===== config.mk =====
export PLATFORM = asap7
export DESIGN_NAME = hist_accum_dump_flat
export DESIGN_NICKNAME = d
export VERILOG_FILES = /design/src/rtl/hist_accum_dump_if.sv /design/src/rtl/hist_accum_dump.sv /design/src/flat_wrapper.sv
export SDC_FILE = /design/constraint.sdc
export NUM_CORES = 1
export LEC_CHECK = 0
export BUFFER_PORTS_ARGS = -buffer_cell BUFx2_ASAP7_75t_R
export CAP_MARGIN = 0
export CELL_PAD_IN_SITES_DETAIL_PLACEMENT = 1
export CELL_PAD_IN_SITES_GLOBAL_PLACEMENT = 2
export CORE_ASPECT_RATIO = 0.9
export CORE_MARGIN = 1
export CORE_UTILIZATION = 48
export CORNER = TC
export DETAILED_ROUTE_END_ITERATION = 10
export GPL_TIMING_DRIVEN = 0
export PLACE_DENSITY_LB_ADDON = 0.1
export SYNTH_ARGS = -nofsm -noshare
export SYNTH_HDL_FRONTEND = slang
export SYNTH_SLANG_ARGS = --single-unit

===== constraint.sdc =====
# times in ps, capacitances in fF
create_clock -name clk -period 4120 [get_ports clk]
set_clock_uncertainty 10 [all_clocks]
set_input_delay 206 -clock clk [delete_from_list [all_inputs] [get_ports clk]]
set_output_delay 206 -clock clk [all_outputs]
set_load 1 [all_outputs]

===== src/rtl/hist_accum_dump_if.sv =====
// Bus bundle for the histogram accumulator: sample input, dump request,
// backpressured readout and status flags.
//
// Handshake: a transfer happens on a rising clk edge where the source's
// valid and the sink's ready are both high. The source holds its payload
// stable while valid is high and ready is low. The sample port samples
// sample_bin on sample_valid && sample_ready. The readout port transfers one
// beat (out_data/out_index/out_last) on out_valid && out_ready.
interface hist_accum_dump_if #(
  parameter int IDX_W = 6,
  parameter int CNT_W = 8
);
  logic             sample_valid;
  logic             sample_ready;
  logic [IDX_W-1:0] sample_bin;
  logic             dump_req;
  logic             out_valid;
  logic             out_ready;
  logic [CNT_W-1:0] out_data;
  logic [IDX_W-1:0] out_index;
  logic             out_last;
  logic             overflow_flag;
  logic             dropped;

  // Accumulator side.
  modport slave (
    input  sample_valid, sample_bin, dump_req, out_ready,
    output sample_ready, out_valid, out_data, out_index, out_last,
           overflow_flag, dropped
  );

  // Sample producer / readout consumer side.
  modport master (
    output sample_valid, sample_bin, dump_req, out_ready,
    input  sample_ready, out_valid, out_data, out_index, out_last,
           overflow_flag, dropped
  );
endinterface


===== src/rtl/hist_accum_dump.sv =====
// Histogram accumulator: counts bin-index samples into NUM_BINS saturating
// counters, streams the whole histogram out on saturation or request, then
// clears itself. state_o exposes the FSM state for debug.
module hist_accum_dump #(
  parameter int NUM_BINS    = 64,
  parameter int IDX_W       = 6,
  parameter int CNT_W       = 8,
  parameter bit DUMP_ON_SAT = 1'b1
) (
  input  logic              clk,
  input  logic              bin_reset,
  hist_accum_dump_if.slave  bus,
  output logic [1:0]        state_o
);

  typedef enum logic [1:0] {
    S_IDLE  = 2'd0,
    S_DUMP  = 2'd1,
    S_CLEAR = 2'd2
  } state_t;

  localparam logic [CNT_W-1:0] CNT_MAX    = '1;
  localparam logic [CNT_W-1:0] CNT_ONE    = CNT_W'(1);
  localparam logic [IDX_W:0]   NUM_BINS_X = (IDX_W+1)'(NUM_BINS);
  localparam logic [IDX_W-1:0] LAST_IDX   = IDX_W'(NUM_BINS - 1);
  localparam logic [IDX_W-1:0] IDX_ONE    = IDX_W'(1);

  state_t           state_q, state_d;
  logic [IDX_W-1:0] ptr_q, ptr_d;
  logic             ovf_q, ovf_d;
  logic             drop_q, drop_d;
  logic [CNT_W-1:0] cnt_q [NUM_BINS];

  logic             accept;
  logic             in_range;
  logic [CNT_W-1:0] cur_cnt;
  logic             inc_en;
  logic             clr_all;
  logic             sat_trig;

  // Sample acceptance and the current count of the addressed bin.
  always_comb begin
    accept   = bus.sample_valid && (state_q == S_IDLE);
    in_range = ({1'b0, bus.sample_bin} < NUM_BINS_X);
    cur_cnt  = in_range ? cnt_q[bus.sample_bin] : '0;
  end

  // Next-state logic: counting in IDLE, readout pointer in DUMP, wipe in CLEAR.
  always_comb begin
    state_d  = state_q;
    ptr_d    = ptr_q;
    ovf_d    = ovf_q;
    drop_d   = 1'b0;
    inc_en   = 1'b0;
    clr_all  = 1'b0;
    sat_trig = 1'b0;
    case (state_q)
      S_IDLE: begin
        if (accept) begin
          if (!in_range) begin
            drop_d = 1'b1;
          end else if (cur_cnt != CNT_MAX) begin
            inc_en = 1'b1;
            // The increment that fills the bin counts, then triggers a dump.
            if (DUMP_ON_SAT && (cur_cnt == (CNT_MAX - CNT_ONE))) begin
              ovf_d    = 1'b1;
              sat_trig = 1'b1;
            end
          end else begin
            // Already full: hold at saturation and flag it.
            ovf_d = 1'b1;
          end
        end
        // Saturation and request in the same cycle collapse into one dump.
        if (sat_trig || bus.dump_req) begin
          state_d = S_DUMP;
          ptr_d   = '0;
        end
      end
      S_DUMP: begin
        if (bus.out_ready) begin
          if (ptr_q == LAST_IDX) begin
            state_d = S_CLEAR;
            ptr_d   = '0;
          end else begin
            ptr_d = ptr_q + IDX_ONE;
          end
        end
      end
      S_CLEAR: begin
        clr_all = 1'b1;
        ovf_d   = 1'b0;
        state_d = S_IDLE;
      end
      default: begin
        state_d = S_IDLE;
      end
    endcase
  end

  // Control registers; reset aborts any dump in progress.
  always_ff @(posedge clk or posedge bin_reset) begin
    if (bin_reset) begin
      state_q <= S_IDLE;
      ptr_q   <= '0;
      ovf_q   <= 1'b0;
      drop_q  <= 1'b0;
    end else begin
      state_q <= state_d;
      ptr_q   <= ptr_d;
      ovf_q   <= ovf_d;
      drop_q  <= drop_d;
    end
  end

  // Bin counters: single increment port, bulk clear after a dump.
  always_ff @(posedge clk or posedge bin_reset) begin
    if (bin_reset) begin
      for (int i = 0; i < NUM_BINS; i++) cnt_q[i] <= '0;
    end else if (clr_all) begin
      for (int i = 0; i < NUM_BINS; i++) cnt_q[i] <= '0;
    end else if (inc_en) begin
      cnt_q[bus.sample_bin] <= cur_cnt + CNT_ONE;
    end
  end

  // Outputs decode directly from registered state so reset clears them at once.
  always_comb begin
    bus.sample_ready  = (state_q == S_IDLE);
    bus.out_valid     = (state_q == S_DUMP);
    bus.out_index     = ptr_q;
    bus.out_data      = (state_q == S_DUMP) ? cnt_q[ptr_q] : '0;
    bus.out_last      = (state_q == S_DUMP) && (ptr_q == LAST_IDX);
    bus.overflow_flag = ovf_q;
    bus.dropped       = drop_q;
    state_o           = state_q;
  end

endmodule


===== src/flat_wrapper.sv =====
// flat-port wrapper written by rule: the top's interface ports become plain ports
module hist_accum_dump_flat 
#(
  parameter int NUM_BINS    = 64,
  parameter int IDX_W       = 6,
  parameter int CNT_W       = 8,
  parameter bit DUMP_ON_SAT = 1'b1
)
  (clk, bin_reset, state_o, bus_sample_valid, bus_sample_bin, bus_dump_req, bus_out_ready, bus_sample_ready, bus_out_valid, bus_out_data, bus_out_index, bus_out_last, bus_overflow_flag, bus_dropped);
  hist_accum_dump_if #(.IDX_W(IDX_W), .CNT_W(CNT_W)) bus_i ();
  input  logic clk;
  input  logic bin_reset;
  output logic [1:0] state_o;
  input wire logic [$bits(bus_i.sample_valid)-1:0] bus_sample_valid;
  input wire logic [$bits(bus_i.sample_bin)-1:0] bus_sample_bin;
  input wire logic [$bits(bus_i.dump_req)-1:0] bus_dump_req;
  input wire logic [$bits(bus_i.out_ready)-1:0] bus_out_ready;
  output wire logic [$bits(bus_i.sample_ready)-1:0] bus_sample_ready;
  output wire logic [$bits(bus_i.out_valid)-1:0] bus_out_valid;
  output wire logic [$bits(bus_i.out_data)-1:0] bus_out_data;
  output wire logic [$bits(bus_i.out_index)-1:0] bus_out_index;
  output wire logic [$bits(bus_i.out_last)-1:0] bus_out_last;
  output wire logic [$bits(bus_i.overflow_flag)-1:0] bus_overflow_flag;
  output wire logic [$bits(bus_i.dropped)-1:0] bus_dropped;
  assign bus_i.sample_valid = bus_sample_valid;
  assign bus_i.sample_bin = bus_sample_bin;
  assign bus_i.dump_req = bus_dump_req;
  assign bus_i.out_ready = bus_out_ready;
  assign bus_sample_ready = bus_i.sample_ready;
  assign bus_out_valid = bus_i.out_valid;
  assign bus_out_data = bus_i.out_data;
  assign bus_out_index = bus_i.out_index;
  assign bus_out_last = bus_i.out_last;
  assign bus_overflow_flag = bus_i.overflow_flag;
  assign bus_dropped = bus_i.dropped;
  hist_accum_dump #(.NUM_BINS(NUM_BINS), .IDX_W(IDX_W), .CNT_W(CNT_W), .DUMP_ON_SAT(DUMP_ON_SAT)) u_core (.clk(clk), .bin_reset(bin_reset), .bus(bus_i), .state_o(state_o));
endmodule

After elaboration in Yosys (flattened, before gate mapping)
Index checks and enable logic that the tools add are counted.
{ "classes": {"n_addsub": 2, "multipliers": 0, "shift": 0, "order_cmp": 3, "muxes": 32, "n_div": 0, "bitwise_logic": 2, "n_eq_ne": 10, "n_reduce_logical": 11} }
{ "op_table": {"columns": ["cell", "count"], "rows": [
  ["512-bit two-way mux", 2],
  ["512-bit bitwise mux", 1],
  ["8-bit binary-select mux with 6-bit select", 2],
  ["8-bit demux with 6-bit select", 1],
  ["8-bit two-way mux", 6],
  ["6-bit two-way mux", 3],
  ["7-bit >= comparator (second input constant)", 2],
  ["6-bit NOT with 7-bit output", 2],
  ["6-bit case mux with 2 select lines", 1],
  ["1-bit two-way mux", 11],
  ["3-bit AND reduction", 3],
  ["8-bit by 1-bit adder with 8-bit output (second input constant)", 1],
  ["8-bit equality test (second input constant)", 1],
  ["8-bit inequality test (second input constant)", 1],
  ["7-bit by 1-bit < comparator with 1-bit output (second input constant)", 1],
  ["6-bit by 1-bit adder with 6-bit output (second input constant)", 1],
  ["6-bit equality test (second input constant)", 1],
  ["2-bit two-way mux", 3],
  ["2-bit by 1-bit inequality test with 1-bit output (second input constant)", 3],
  ["2-bit nonzero test", 3],
  ["2-bit case mux with 2 select lines", 1],
  ["1-bit logical AND", 3],
  ["3-bit inequality test (second input constant)", 1],
  ["2-bit by 1-bit equality test with 1-bit output (second input constant)", 1],
  ["other kinds (5)", 5]
]} }
{ "word_totals": {"romBits": 0, "elab_cells": 127, "output_inout_bits": 21, "latchBits": 0, "ramBits": 0, "in_bits": 11, "regBits": 521, "mem_count": 0} }

Longest topological paths before layout
Gate-level depths: netlist of the first run.
{ "depth": {"word_depth": 12, "depth_mapped": 16, "ltp_nobuf": 10} }

Worst setup path after synthesis of the first run
No wires, ideal clock.
{ "synth_path": {"path_kind": "input -> register", "start": "input port bus_sample_bin[0]", "end": "register u_core.cnt_q[70] (netlist bit)", "t_required_ps": 4081.7, "arrival_ps": 621.3, "setup_slack_ps": 3460.4, "setup_time_ps": 28.3, "n_path_buf": 5, "stages": 15, "cell_sequence": "BUFx12f -> OR2x2 -> BUFx3 -> BUFx6f -> OA22x2 -> OA211x2 -> AO21x1 -> AND4x1 -> NAND3x1 -> AND4x1 -> BUFx3 -> AND3x1 -> XNOR2x2 -> BUFx4f -> OAI22x1"} }
{ "synth_via": {"elab_chain_len": 9, "word_cells_on_any_way": 18, "cone_classes": "add/sub (1); order compare (2); eq/ne (1); mux (11); bitwise (1); reduce/logical (2)"} }
{ "synth_lines": {"columns": ["element", "line", "source"], "rows": [
  ["start, declared", "flat_wrapper.sv:15", "input wire logic [$bits(bus_i.sample_bin)-1:0] bus_sample_bin;"],
  ["6-bit NOT with 7-bit output (not written as such) *", "hist_accum_dump.sv:45, hist_accum_dump.sv:123", null],
  ["branches (longest 8 deep; another with 8-bit by 1-bit adder with 8-bit output)", null, null],
  ["end signal, assigned by index", "hist_accum_dump.sv:123", "cnt_q[bus.sample_bin] <= cur_cnt + CNT_ONE;"],
  ["end, declared", "hist_accum_dump.sv:32", "logic [CNT_W-1:0] cnt_q [NUM_BINS];"]
]} }
Mark *: on every way between the ends. The select of a mux whose other input is x is not followed.
A chain may end at the register's enable or synchronous reset.

Final worst setup path of the first run
{ "layout_path": {"start": "input port bus_sample_bin[1]", "end": "register u_core.cnt_q[234] (netlist bit)"} }
The elaborated chain is that of the path after synthesis.

==> results.yml, run 1 <==
die:
  floorplan.die_area_um2: 1140
  die_x_um: 35.5
  num_rows: 111
  initial_core_util: 0.483
  ios: 32
  die_height_um: 32.1
  core_region_area_um2: 1000
logic_synthesis:
  ys_async_sr_fraction: 1.00
  netlist_top_cells_area: "DFFASRHQNx1_ASAP7_75t_R, AO32x1_ASAP7_75t_R, NAND2x1_ASAP7_75t_R"
  synth_most_common_cell: "DFFASRHQNx1_ASAP7_75t_R"
  synth_largest_area_cell: "DFFASRHQNx1_ASAP7_75t_R"
  avgSynthCellArea_um2: 0.138
  syn-instance-count: 3502
  yosys.cell_types.count: 51
  ys_top_cells_by_count: "DFFASRHQNx1_ASAP7_75t_R, INVx1_ASAP7_75t_R, AO32x1_ASAP7_75t_R, NAND2x1_ASAP7_75t_R, BUFx2_ASAP7_75t_R"
  ys_seq_area_frac: 0.408
  summed_instance_area_of_the_synthesized_netlist_um2: 484
  synth-seq-cells: 521
  yosys_warnings: 1
  post-synth-top-area-fraction: 0.408
  postSynth.topFlopCell: "DFFASRHQNx1_ASAP7_75t_R"
clock_tree:
  cts_setup_buffers: 0
  cts_inserted_buffers: 31
  insertion_delay_ps: 118
  root_buffer: "BUFx8_ASAP7_75t_R"
  max-clock-path-buffers: 3
  tritoncts: "done"
  tritoncts_num_sinks: 521
  clk_transition_reported_paths_ps: 17
  post_cts.resized_instances: 0
  hold_buffers: 0
  cts-htree-levels: 1
final_layout:
  post_route_cell_area_um2: 533
  nets: 4102
  synth_to_layout_area_growth_pct: 10.3
  antenna-diode-count: 0
  final_layout_size_suffix_gt1_frac: 0.264
  fin_cells: 4393
placement:
  dp_hpwl_mm: 19.3
  io_buffer_count: 25
  gpl.final_weighted_congestion: 0.821
  placedCellCount: 4336
  detailed_place.area_um2: 521
global_routing:
  grt_pass1_vias: 37400
  overflow_left_after_global_routing: 0
  grt.total_usage: 0.266
  grt_max_degree: 57
  wire_length_of_the_first_global_routing_pass_mm: 33.2
route:
  m3_length_mm: 11.2
  ant_nets: 0
  drc_violation_count_after_routing: 0
  drt_iter0_markers: 1956
  wl_m4_mm: 6.62
  route.detailed.wl_per_inst_um: 6.02
  wirelength_m2_mm: 6.67
  post_drt_via_cell_ratio: 11.1
  vias_post_dr: 48700
  drt_first_pass_iters: 5
  detail_route.wirelength_mm: 26.4
power:
  power.density_cell_area_nw_per_um2: 1070
  peak_ir_drop_on_the_vdd_network_v: 0.000714
  totalPowerFinal_uw: 572
  cellLeakagePower_uw: 0.386
timing:
  rsz0062_at_grt: "false"
  setup_tns_final_ps: 0
  finalSetupViolCount: 0
  timing.final.crit_share: 0.217
  tightest_slew_ps: 257
  fmaxAchievable_ghz: 1.12
  timing_hold_violations_final: 0
  drv_slew: 0
  timing.slew.headroom: 0.197
  finalCriticalPeriod_ps: 893
setup_path:
  timing.critical_path.from_type: "primary input"
  critical_path.endpoint_type: "flip-flop"
  cp_max_fo: 10
  critPathRequiredTime_ps: 4196
  crit_path_category: "in2reg"
  crit_arrival_ps: 968
  crit-reg2reg-launch: "u_core.cnt_q[144]$_DFFE_PP0P_"
  regToRegSetupSlack_ps: 3431
  startpoint: "bus_sample_bin[1]"
outcome:
  status: "complete, no violations"
min_path:
  hold_start: "u_core.cnt_q[229]$_DFFE_PP0P_"
  hold_class: "reg2reg"
run:
  max_cap_viol_count: 0
-- worst paths after layout --
| path | endpoint | depth (start not counted) |
|---|---|---|
| max | u_core.cnt_q[234]$_DFFE_PP0P_ | 14 |
| min reg2reg | u_core.cnt_q[229]$_DFFE_PP0P_ | 1 |
| max reg2reg | u_core.cnt_q[234]$_DFFE_PP0P_ | 11 |
| max in group asynchronous | u_core.state_o[0]$_DFFE_PP0P_ | 5 |
| min | u_core.cnt_q[229]$_DFFE_PP0P_ | 1 |
| min in group asynchronous | u_core.cnt_q[32]$_DFFE_PP0P_ | 2 |
-- kinds of logic (layout without fill, tap and decap cells) --
kind of cell           count (synthesis)  count (layout)  synth area share
other                                  2             522          0.000181
buffers and inverters                768             861            0.0971
XOR/XNOR                              10              10           0.00332
AO/OA/AOI/OAI                       1436            1436             0.349
flip-flops                           521             521             0.408
AND/OR/NAND/NOR                      765             765             0.142
-- routing by layer --
metal / vias up / track usage / share of wire
M1: 13500 / - / -
M2: 26600 / 0.518 / 0.25
M3: 7131 / 0.483 / 0.42
M4: 1277 / 0.226 / 0.25
M5: 195 / 0.0984 / 0.064
M6: 18 / 0.00210 / 0.0083
M7: - / 0.00102 / 0.00087
-- worst max-delay path: stages --
cell	delay [ps]
BUFx2_ASAP7_75t_R	22
BUFx12f_ASAP7_75t_R	25
BUFx12f_ASAP7_75t_R	23
NOR2x2_ASAP7_75t_R	46
NAND2x1_ASAP7_75t_R	73
OA222x2_ASAP7_75t_R	58
AO21x1_ASAP7_75t_R	33
AND4x1_ASAP7_75t_R	53
NAND3x1_ASAP7_75t_R	25
AND3x1_ASAP7_75t_R	32
NOR2x1_ASAP7_75t_R	78
INVx1_ASAP7_75t_R	141
BUFx3_ASAP7_75t_R	70
OAI22x1_ASAP7_75t_R	25
-- area by class of cell --
class	count	area, um^2
Multi-Input combinational cell	2211	239
Clock inverter	18	1.75
Inverter	409	18.1
Sequential cell	521	198
Tap cell	278	8.11
Timing Repair Buffer	36	6.52
Tie cell	522	22.8
Clock buffer	39	10.5
Buffer	359	28.9
Fill cell	6977	469
-- power by group --
part	internal (uW)	total, uW	switching, uW	leakage, uW
clock network	55.8	117	61.1	0.0184
logic	130	333	203	0.291
registers	109	121	12.6	0.0766
total	294	572	277	0.386
-- stage by stage --
step	utilization	hold slack, ps	setup WS [ps]
5_1_grt	0.532	48.8	3237
3_3_place_gp	0.515	47.5	1904
3_5_place_dp	0.520	47.8	3163
2_1_floorplan	-	45.3	2448
4_1_cts	0.532	47.2	3275
6_report	0.532	47.7	3227
-- placed cells by master, fill, tap and decap left out, drive strengths merged --
cell,n
OR4,22
OAI21,21
AOI21,15
AO32,344
AND4,16
DFFASRHQN,521
AOI22,12
NAND2,328
OA22,26
TIELO,1
NAND3,4
TIEHI,521
AO21,295
OA31,8
OR5,1
BUF,434
AO31,4
AO221,78
OR2,17
NOR3,1
OA222,20
AO22,43
INV,427
AO222,8
NOR2,53
AND2,151
OA211,146
AND3,70
AOI221,5
XOR2,5
AOI211,1
AND5,3
AO33,7
OA21,219
OAI22,179
OA33,5
XNOR2,5
OR3,99
-- sequential cells by signal, indices dropped and copies added (netlist names) --
name and count:
u_core.bus.out_index 6, u_core.cnt_q 512, u_core.state_o 2, u_core.bus.overflow_flag 1
(Power assumes the default switching activity.)
==> run 2, diff against run 1 <==
ABC_AREA = 1   (was not set)
CORE_UTILIZATION = 45   (was 48)
clock period = 890 ps   (was 4120 ps; I/O delays follow)
==> run 2 against run 1 <==
Sequential share of layout area fell by 7.3 points. Global-route usage fell by 4.4 points. Synthesized area rose by 27%. Via count rose by 5.4%. Clock power rose to 4.7 times the previous value. Worst setup slack got worse by 3000 ps. Core utilization fell by 4.2 points. Combinational power rose to 5.2 times the previous value. Synthesized cell count rose by 22%. Critical path type is now reg2out. Critical endpoint is now bus_out_data[6].
==> results.yml, run 2 <==
route:
  ant_nets: 0
  drc_violation_count_after_routing: 0
  post_drt_via_cell_ratio: 9.83
  drt_first_pass_iters: 5
  vias_post_dr: 51300
  route.detailed.wl_per_inst_um: 5.52
  drt_iter0_markers: 1230
  detail_route.wirelength_mm: 28.8
setup_path:
  critical_path.endpoint_type: "primary output"
  crit_path_frequent_cell: "BUFx2_ASAP7_75t_R"
  timing.critical_path.from_type: "flip-flop"
  crit-reg2reg-launch: "u_core.cnt_q[217]$_DFFE_PP0P_"
  crit-reg2reg-capture: "u_core.cnt_q[494]$_DFFE_PP0P_"
  critPathRequiredTime_ps: 836
  crit_arrival_ps: 611
  startpoint: "u_core.bus.out_index[1]$_DFFE_PP0P_"
  critical-path-slowest-cell: "BUFx2_ASAP7_75t_R"
  regToRegSetupSlack_ps: 353
  cpPeakStageDelay_ps: 72
  cp_max_fo: 10
  crit_path_category: "reg2out"
  ff2ff_path_depth: 17
  crit_path_cell_trace: "BUFx2 -> INVx1 -> BUFx2 -> BUFx2 -> AO21x1 -> AO21x1 -> AOI21x1 -> OR3x1 -> OA211x2 -> OAI21x1 -> AOI21x1 -> BUFx2"
timing:
  drv_slew: 0
  setup_tns_final_ps: 0
  finalCriticalPeriod_ps: 665
  fmaxAchievable_ghz: 1.50
  timing.final.crit_share: 0.748
  timing.slew.headroom: 0.185
  finalSetupViolCount: 0
  timing_hold_violations_final: 0
  tightest_slew_ps: 261
  rsz0062_at_grt: "false"
clock_tree:
  clk_transition_reported_paths_ps: 19
  max-clock-path-buffers: 3
  root_buffer: "BUFx8_ASAP7_75t_R"
  cts_inserted_buffers: 30
  cts-htree-levels: 1
  cts_setup_buffers: 0
  tritoncts_num_sinks: 521
  insertion_delay_ps: 117
  tritoncts: "done"
power:
  power.density_cell_area_nw_per_um2: 4680
  cellLeakagePower_uw: 0.503
  peak_ir_drop_on_the_vdd_network_v: 0.00208
die:
  core_region_area_um2: 1350
  ios: 32
  die_height_um: 37.0
  num_rows: 129
  floorplan.die_area_um2: 1510
  die_x_um: 40.9
  initial_core_util: 0.453
logic_synthesis:
  post-synth-top-area-fraction: 0.322
  ys_seq_area_frac: 0.322
  postSynth.topFlopCell: "DFFASRHQNx1_ASAP7_75t_R"
  ys_async_sr_fraction: 1.00
  synth_most_common_cell: "OAI21x1_ASAP7_75t_R"
  avgSynthCellArea_um2: 0.143
  summed_instance_area_of_the_synthesized_netlist_um2: 613
  syn-instance-count: 4277
  synth_largest_area_cell: "DFFASRHQNx1_ASAP7_75t_R"
  ys_top_cells_by_count: "OAI21x1_ASAP7_75t_R, AO21x1_ASAP7_75t_R, NOR2x1_ASAP7_75t_R, DFFASRHQNx1_ASAP7_75t_R, NAND3x1_ASAP7_75t_R"
  netlist_top_cells_area: "DFFASRHQNx1_ASAP7_75t_R, OAI21x1_ASAP7_75t_R, NAND3x1_ASAP7_75t_R"
  synth-seq-cells: 521
  yosys.cell_types.count: 42
  yosys_warnings: 1
min_path:
  hold_class: "in2async"
final_layout:
  antenna-diode-count: 0
  sequential_cell_area_um2: 198
  layout.filler_cells: 8759
  nets: 4885
  largest_register: "u_core.cnt_q"
  synth_to_layout_area_growth_pct: 8.25
  multi_input_gate_area_um2: 371
  mostFrequentLayoutCells: "OAI21x1_ASAP7_75t_R, AO21x1_ASAP7_75t_R, NOR2x1_ASAP7_75t_R"
  largest_register_ffs: 512
  final_common_cell: "OAI21x1_ASAP7_75t_R"
  final_layout_size_suffix_gt1_frac: 0.171
  final_core_utilization: 0.490
global_routing:
  overflow_left_after_global_routing: 0
  grt.total_usage: 0.222
  grt_max_degree: 97
  grt_pass1_vias: 40700
  wire_length_of_the_first_global_routing_pass_mm: 36.4
run:
  max_cap_viol_count: 0
placement:
  io_buffer_count: 29
  gpl.final_weighted_congestion: 0.738
  dp_hpwl_mm: 20.9
outcome:
  status: "complete, no violations"
==> run 2: changes by cell type after synthesis, sizes merged, moves of 175 or more <==
cell,previous run,this run
AO21,295,554
AO32,344,2
INV,409,137
NAND3,4,538
NOR2,53,600
OA21,219,14
OAI21,21,786
OAI22,179,4
==> run 2: repair_timing <==
item / CTS / global route
endpoints found under the hold margin: 82 / 0
setup endpoints to repair: 0 / 0
hold buffers: 10 / 0
==> run 2: area by class of cell <==
cell class / count / share of cell area
Multi-Input combinational cell: 3253 / 0.559
Sequential cell: 521 / 0.298
Buffer: 364 / 0.0578
Tie cell: 522 / 0.0344
Clock buffer: 48 / 0.0177
Tap cell: 323 / 0.0142
Inverter: 137 / 0.00943
Timing Repair Buffer: 45 / 0.00840
Clock inverter: 8 / 0.00145
==> run 2: per-stage QoR <==
step           hold slack [ps]  total power (uW)  instance area [um^2]  worst slack [ps]  std cells
6_report                  4.55              3100                   663               225       5221
4_1_cts                  0.120              3020                   663               234       5221
5_1_grt                   2.68              3100                   663               221       5221
3_3_place_gp              46.5              2490                   647              -248       5149
2_1_floorplan             44.9              2000                   635               115       4797
3_5_place_dp              46.9              2480                   650               272       5155
==> run 2: where the power goes <==
| group | total, uW | switching [uW] | internal, uW |
|---|---|---|---|
| clock network | 546 | 268 | 278 |
| registers | 841 | 132 | 709 |
| logic | 1720 | 1120 | 596 |
==> run 2: cells by family after synthesis <==
| logic type | share of synthesized area |
|---|---|
| AOI/OAI and AO/OA | 0.269 |
| DFF | 0.322 |
| and+or+nand+nor | 0.334 |
| buffers and inverters | 0.0726 |
| xor gates and xnor gates | 0.00133 |
| other | 0.000143 |
==> run 2: worst max-delay path, delay by kind of cell, from the launching register on <==
| kind | cells | cell delay [ps] |
|---|---|---|
| flip-flops | 1 | 57 |
| buffers and inverters | 5 | 250 |
| AO/OA/AOI/OAI | 6 | 145 |
| AND/OR/NAND/NOR | 1 | 34 |
==> run 2: worst max-delay path by stage <==
| stage | to | slack (ps) | cells after the start |
|---|---|---|---|
| after floorplan | u_core.bus.out_index[0]$_DFFE_PP0P_ | 115 | 1 |
| after global placement | u_core.cnt_q[166]$_DFFE_PP0P_ | -248 | 2 |
| after detailed placement | u_core.cnt_q[509]$_DFFE_PP0P_ | 272 | 19 |
| after CTS | bus_out_data[6] | 234 | 12 |
| after global routing | bus_out_data[6] | 221 | 12 |
| final | bus_out_data[6] | 225 | 12 |
==> run 2: metal layers <==
| metal | track usage | vias to the layer above | wire length [um] |
|---|---|---|---|
| M2 | 0.473 | 29800 | 9390 |
| M5 | 0.0804 | 63 | 1750 |
| M6 | 0.00434 | 22 | 105 |
| M7 | 0.00563 | - | 85 |
| M3 | 0.414 | 5441 | 12700 |
| M4 | 0.126 | 829 | 4770 |
| M1 | - | 15200 | - |
==> run 3, diff against run 2 <==
CORE_UTILIZATION = 41   (was 45)
clock period = 540 ps   (was 890 ps; I/O delays follow)
==> run 3 against run 2 <==
The flow now finishes with violations (setup timing). Worst hold slack improved by 3.7 ps. Sequential cell count did not move. Cell count is 0.88% higher. Sequential share of layout area down 0.34 points. Die area up 9.2%. Total power is 70% higher. Register-to-register slack worse by 360 ps.
==> results.yml, run 3 (synthesis gave the netlist of run 2 again) <==
power:
  netSwitchingFraction: 0.487
  power.density_cell_area_nw_per_um2: 7870
  cellLeakagePower_uw: 0.516
  peak_ir_drop_on_the_vdd_network_v: 0.00538
  total_switching_power_uw: 2570
  power.share.sequential: 0.263
  share_of_power_burned_in_combinational_logic: 0.566
  p_clk_frac: 0.171
  internal-power_uw: 2710
final_layout:
  final_core_utilization: 0.452
  final_layout_size_suffix_gt1_frac: 0.179
  synth_to_layout_area_growth_pct: 9.50
  final_common_cell: "OAI21x1_ASAP7_75t_R"
  mostFrequentLayoutCells: "OAI21x1_ASAP7_75t_R, AO21x1_ASAP7_75t_R, NOR2x1_ASAP7_75t_R"
  fin_cells: 5267
  nets: 4917
  antenna-diode-count: 0
  largest_register_ffs: 512
  largest_register: "u_core.cnt_q"
clock_tree:
  tritoncts: "done"
  cts-htree-levels: 1
  cts_inserted_buffers: 31
  root_buffer: "BUFx8_ASAP7_75t_R"
  tritoncts_num_sinks: 521
  insertion_delay_ps: 119
  clk_transition_reported_paths_ps: 18
  max-clock-path-buffers: 3
die:
  die_height_um: 38.7
  num_rows: 135
  initial_core_util: 0.413
  die_x_um: 42.7
  floorplan.die_area_um2: 1650
  ios: 32
  core_region_area_um2: 1480
global_routing:
  wire_length_of_the_first_global_routing_pass_mm: 37.0
  overflow_left_after_global_routing: 0
  grt_max_degree: 102
  grt.total_usage: 0.207
  grt_pass1_vias: 40300
setup_path:
  cp_max_fo: 10
  crit_path_category: "reg2out"
  startpoint: "u_core.bus.out_index[3]$_DFFE_PP0P_"
  critical-path-slowest-cell: "DFFASRHQNx1_ASAP7_75t_R"
  critical_path.endpoint_type: "primary output"
  crit-reg2reg-capture: "u_core.cnt_q[158]$_DFFE_PP0P_"
  crit_path_cell_trace: "BUFx2 -> BUFx2 -> AO21x1 -> AO21x1 -> AO21x2 -> AOI21x1 -> BUFx3"
  crit_arrival_ps: 513
  critPathRequiredTime_ps: 503
  regToRegSetupSlack_ps: -3
  critPathCapture: "bus_out_data[5]"
  cpPeakStageDelay_ps: 98
  timing.critical_path.from_type: "flip-flop"
  ff2ff_path_depth: 17
  crit-reg2reg-launch: "u_core.cnt_q[241]$_DFFE_PP0P_"
timing:
  timing.slew.headroom: 0.0453
  tightest_slew_ps: 306
  finalSetupViolCount: 15
  finalCriticalPeriod_ps: 550
  timing.final.ws_setup_ps: -10.2
  timing_hold_violations_final: 0
  fmaxAchievable_ghz: 1.82
  hold-worst-slack_ps: 8.25
  drv_slew: 0
  timing.final.crit_share: 1.02
  rsz0062_at_grt: "true"
outcome:
  status: "finished, violations left"
  failed_checks: "setup timing"
route:
  detail_route.wirelength_mm: 29.4
  post_drt_via_cell_ratio: 9.67
  drt_first_pass_iters: 5
  drc_violation_count_after_routing: 0
  ant_nets: 0
  drt_iter0_markers: 1186
  route.detailed.wl_per_inst_um: 5.58
  vias_post_dr: 50900
min_path:
  hold_class: "in2reg"
placement:
  placedCellCount: 5169
  gpl.final_weighted_congestion: 0.746
  dp_hpwl_mm: 21.4
  io_buffer_count: 29
run:
  max_cap_viol_count: 0
==> run 3: cell count changes in the layout (fill, tap and decap cells not counted), moves of 2 or more <==
cell / before / now
BUFx8_ASAP7_75t_R: 10 / 8
BUFx12f_ASAP7_75t_R: 22 / 29
AO21x2_ASAP7_75t_R: 0 / 3
AO21x1_ASAP7_75t_R: 554 / 551
INVx5_ASAP7_75t_R: 1 / 6
BUFx3_ASAP7_75t_R: 53 / 94
INVx6_ASAP7_75t_R: 1 / 3
INVx2_ASAP7_75t_R: 1 / 5
BUFx2_ASAP7_75t_R: 207 / 139
INVx1_ASAP7_75t_R: 131 / 126
BUFx4f_ASAP7_75t_R: 72 / 87
BUFx6f_ASAP7_75t_R: 45 / 75
==> run 3: power by group through the flow <==
stage	combinational [uW]	clock, uW	sequential [uW]
detailed placement	2710	0	1400
floorplan	1960	0	1330
global placement	2700	0	1430
finish	2990	901	1390
CTS	2790	905	1380
global route	2960	937	1390
==> run 3: worst min-delay path by stage <==
stage                                                      end  slack [ps]  cells past startpoint                           from
after floorplan            u_core.bus.out_index[0]$_DFFE_PP0P_          37                      3                  bus_out_ready
after global placement           u_core.cnt_q[233]$_DFFE_PP0P_          47                      1  u_core.cnt_q[233]$_DFFE_PP0P_
after detailed placement          u_core.cnt_q[57]$_DFFE_PP0P_          39                      2                      bin_reset
after CTS                  u_core.bus.out_index[4]$_DFFE_PP0P_           2                      8                   bus_dump_req
after global routing      u_core.bus.overflow_flag$_DFFE_PP0P_           5                      5               bus_sample_valid
final                      u_core.bus.out_index[3]$_DFFE_PP0P_           8                      8                   bus_dump_req
==> run 3: what timing repair did <==
item	CTS	global route
hold buffers	16	0
endpoints found under the setup margin	8	73
pin swaps	2	9
setup buffers	5	18
gates cloned	0	3
hold endpoints to repair	228	0
==> run 3: layout make-up <==
type	instances	area, um^2
Timing Repair Buffer	75	8.16
Multi-Input combinational cell	3253	371
Clock inverter	15	1.91
Fill cell	9262	813
Inverter	137	6.43
Timing Repair inverter	1	0.0875
Buffer	364	42.4
Tie cell	522	22.8
Clock buffer	41	11.0
Sequential cell	521	198
Tap cell	338	9.86
==> run 3: per-stage QoR <==
step / area (um^2) / setup WS (ps) / power (uW) / TNS, ps
floorplan: 635 / 26.9 / 3290 / 0
global placement: 647 / -263 / 4120 / -111243
detailed placement: 650 / -51.3 / 4110 / -15000
CTS: 667 / -3.36 / 5080 / -12.5
global route: 671 / -1.31 / 5280 / -3.57
finish: 671 / -10.2 / 5280 / -40.4
==> run 3: layer usage <==
| metal | GRT usage | vias to the layer above | wire [um] |
|---|---|---|---|
| M1 | - | 15300 | - |
| M2 | 0.455 | 30200 | 10200 |
| M3 | 0.386 | 4649 | 13100 |
| M4 | 0.117 | 672 | 4480 |
| M5 | 0.0618 | 48 | 1480 |
| M6 | 0.00250 | 12 | 81 |
| M7 | 0.00168 | - | 37 |
==> run 3: worst max-delay path: cells and delay by family, from the launching register on <==
kind            cells  cell delay, ps
flops               1              98
compound gates      4             125
buf+inv             3             159
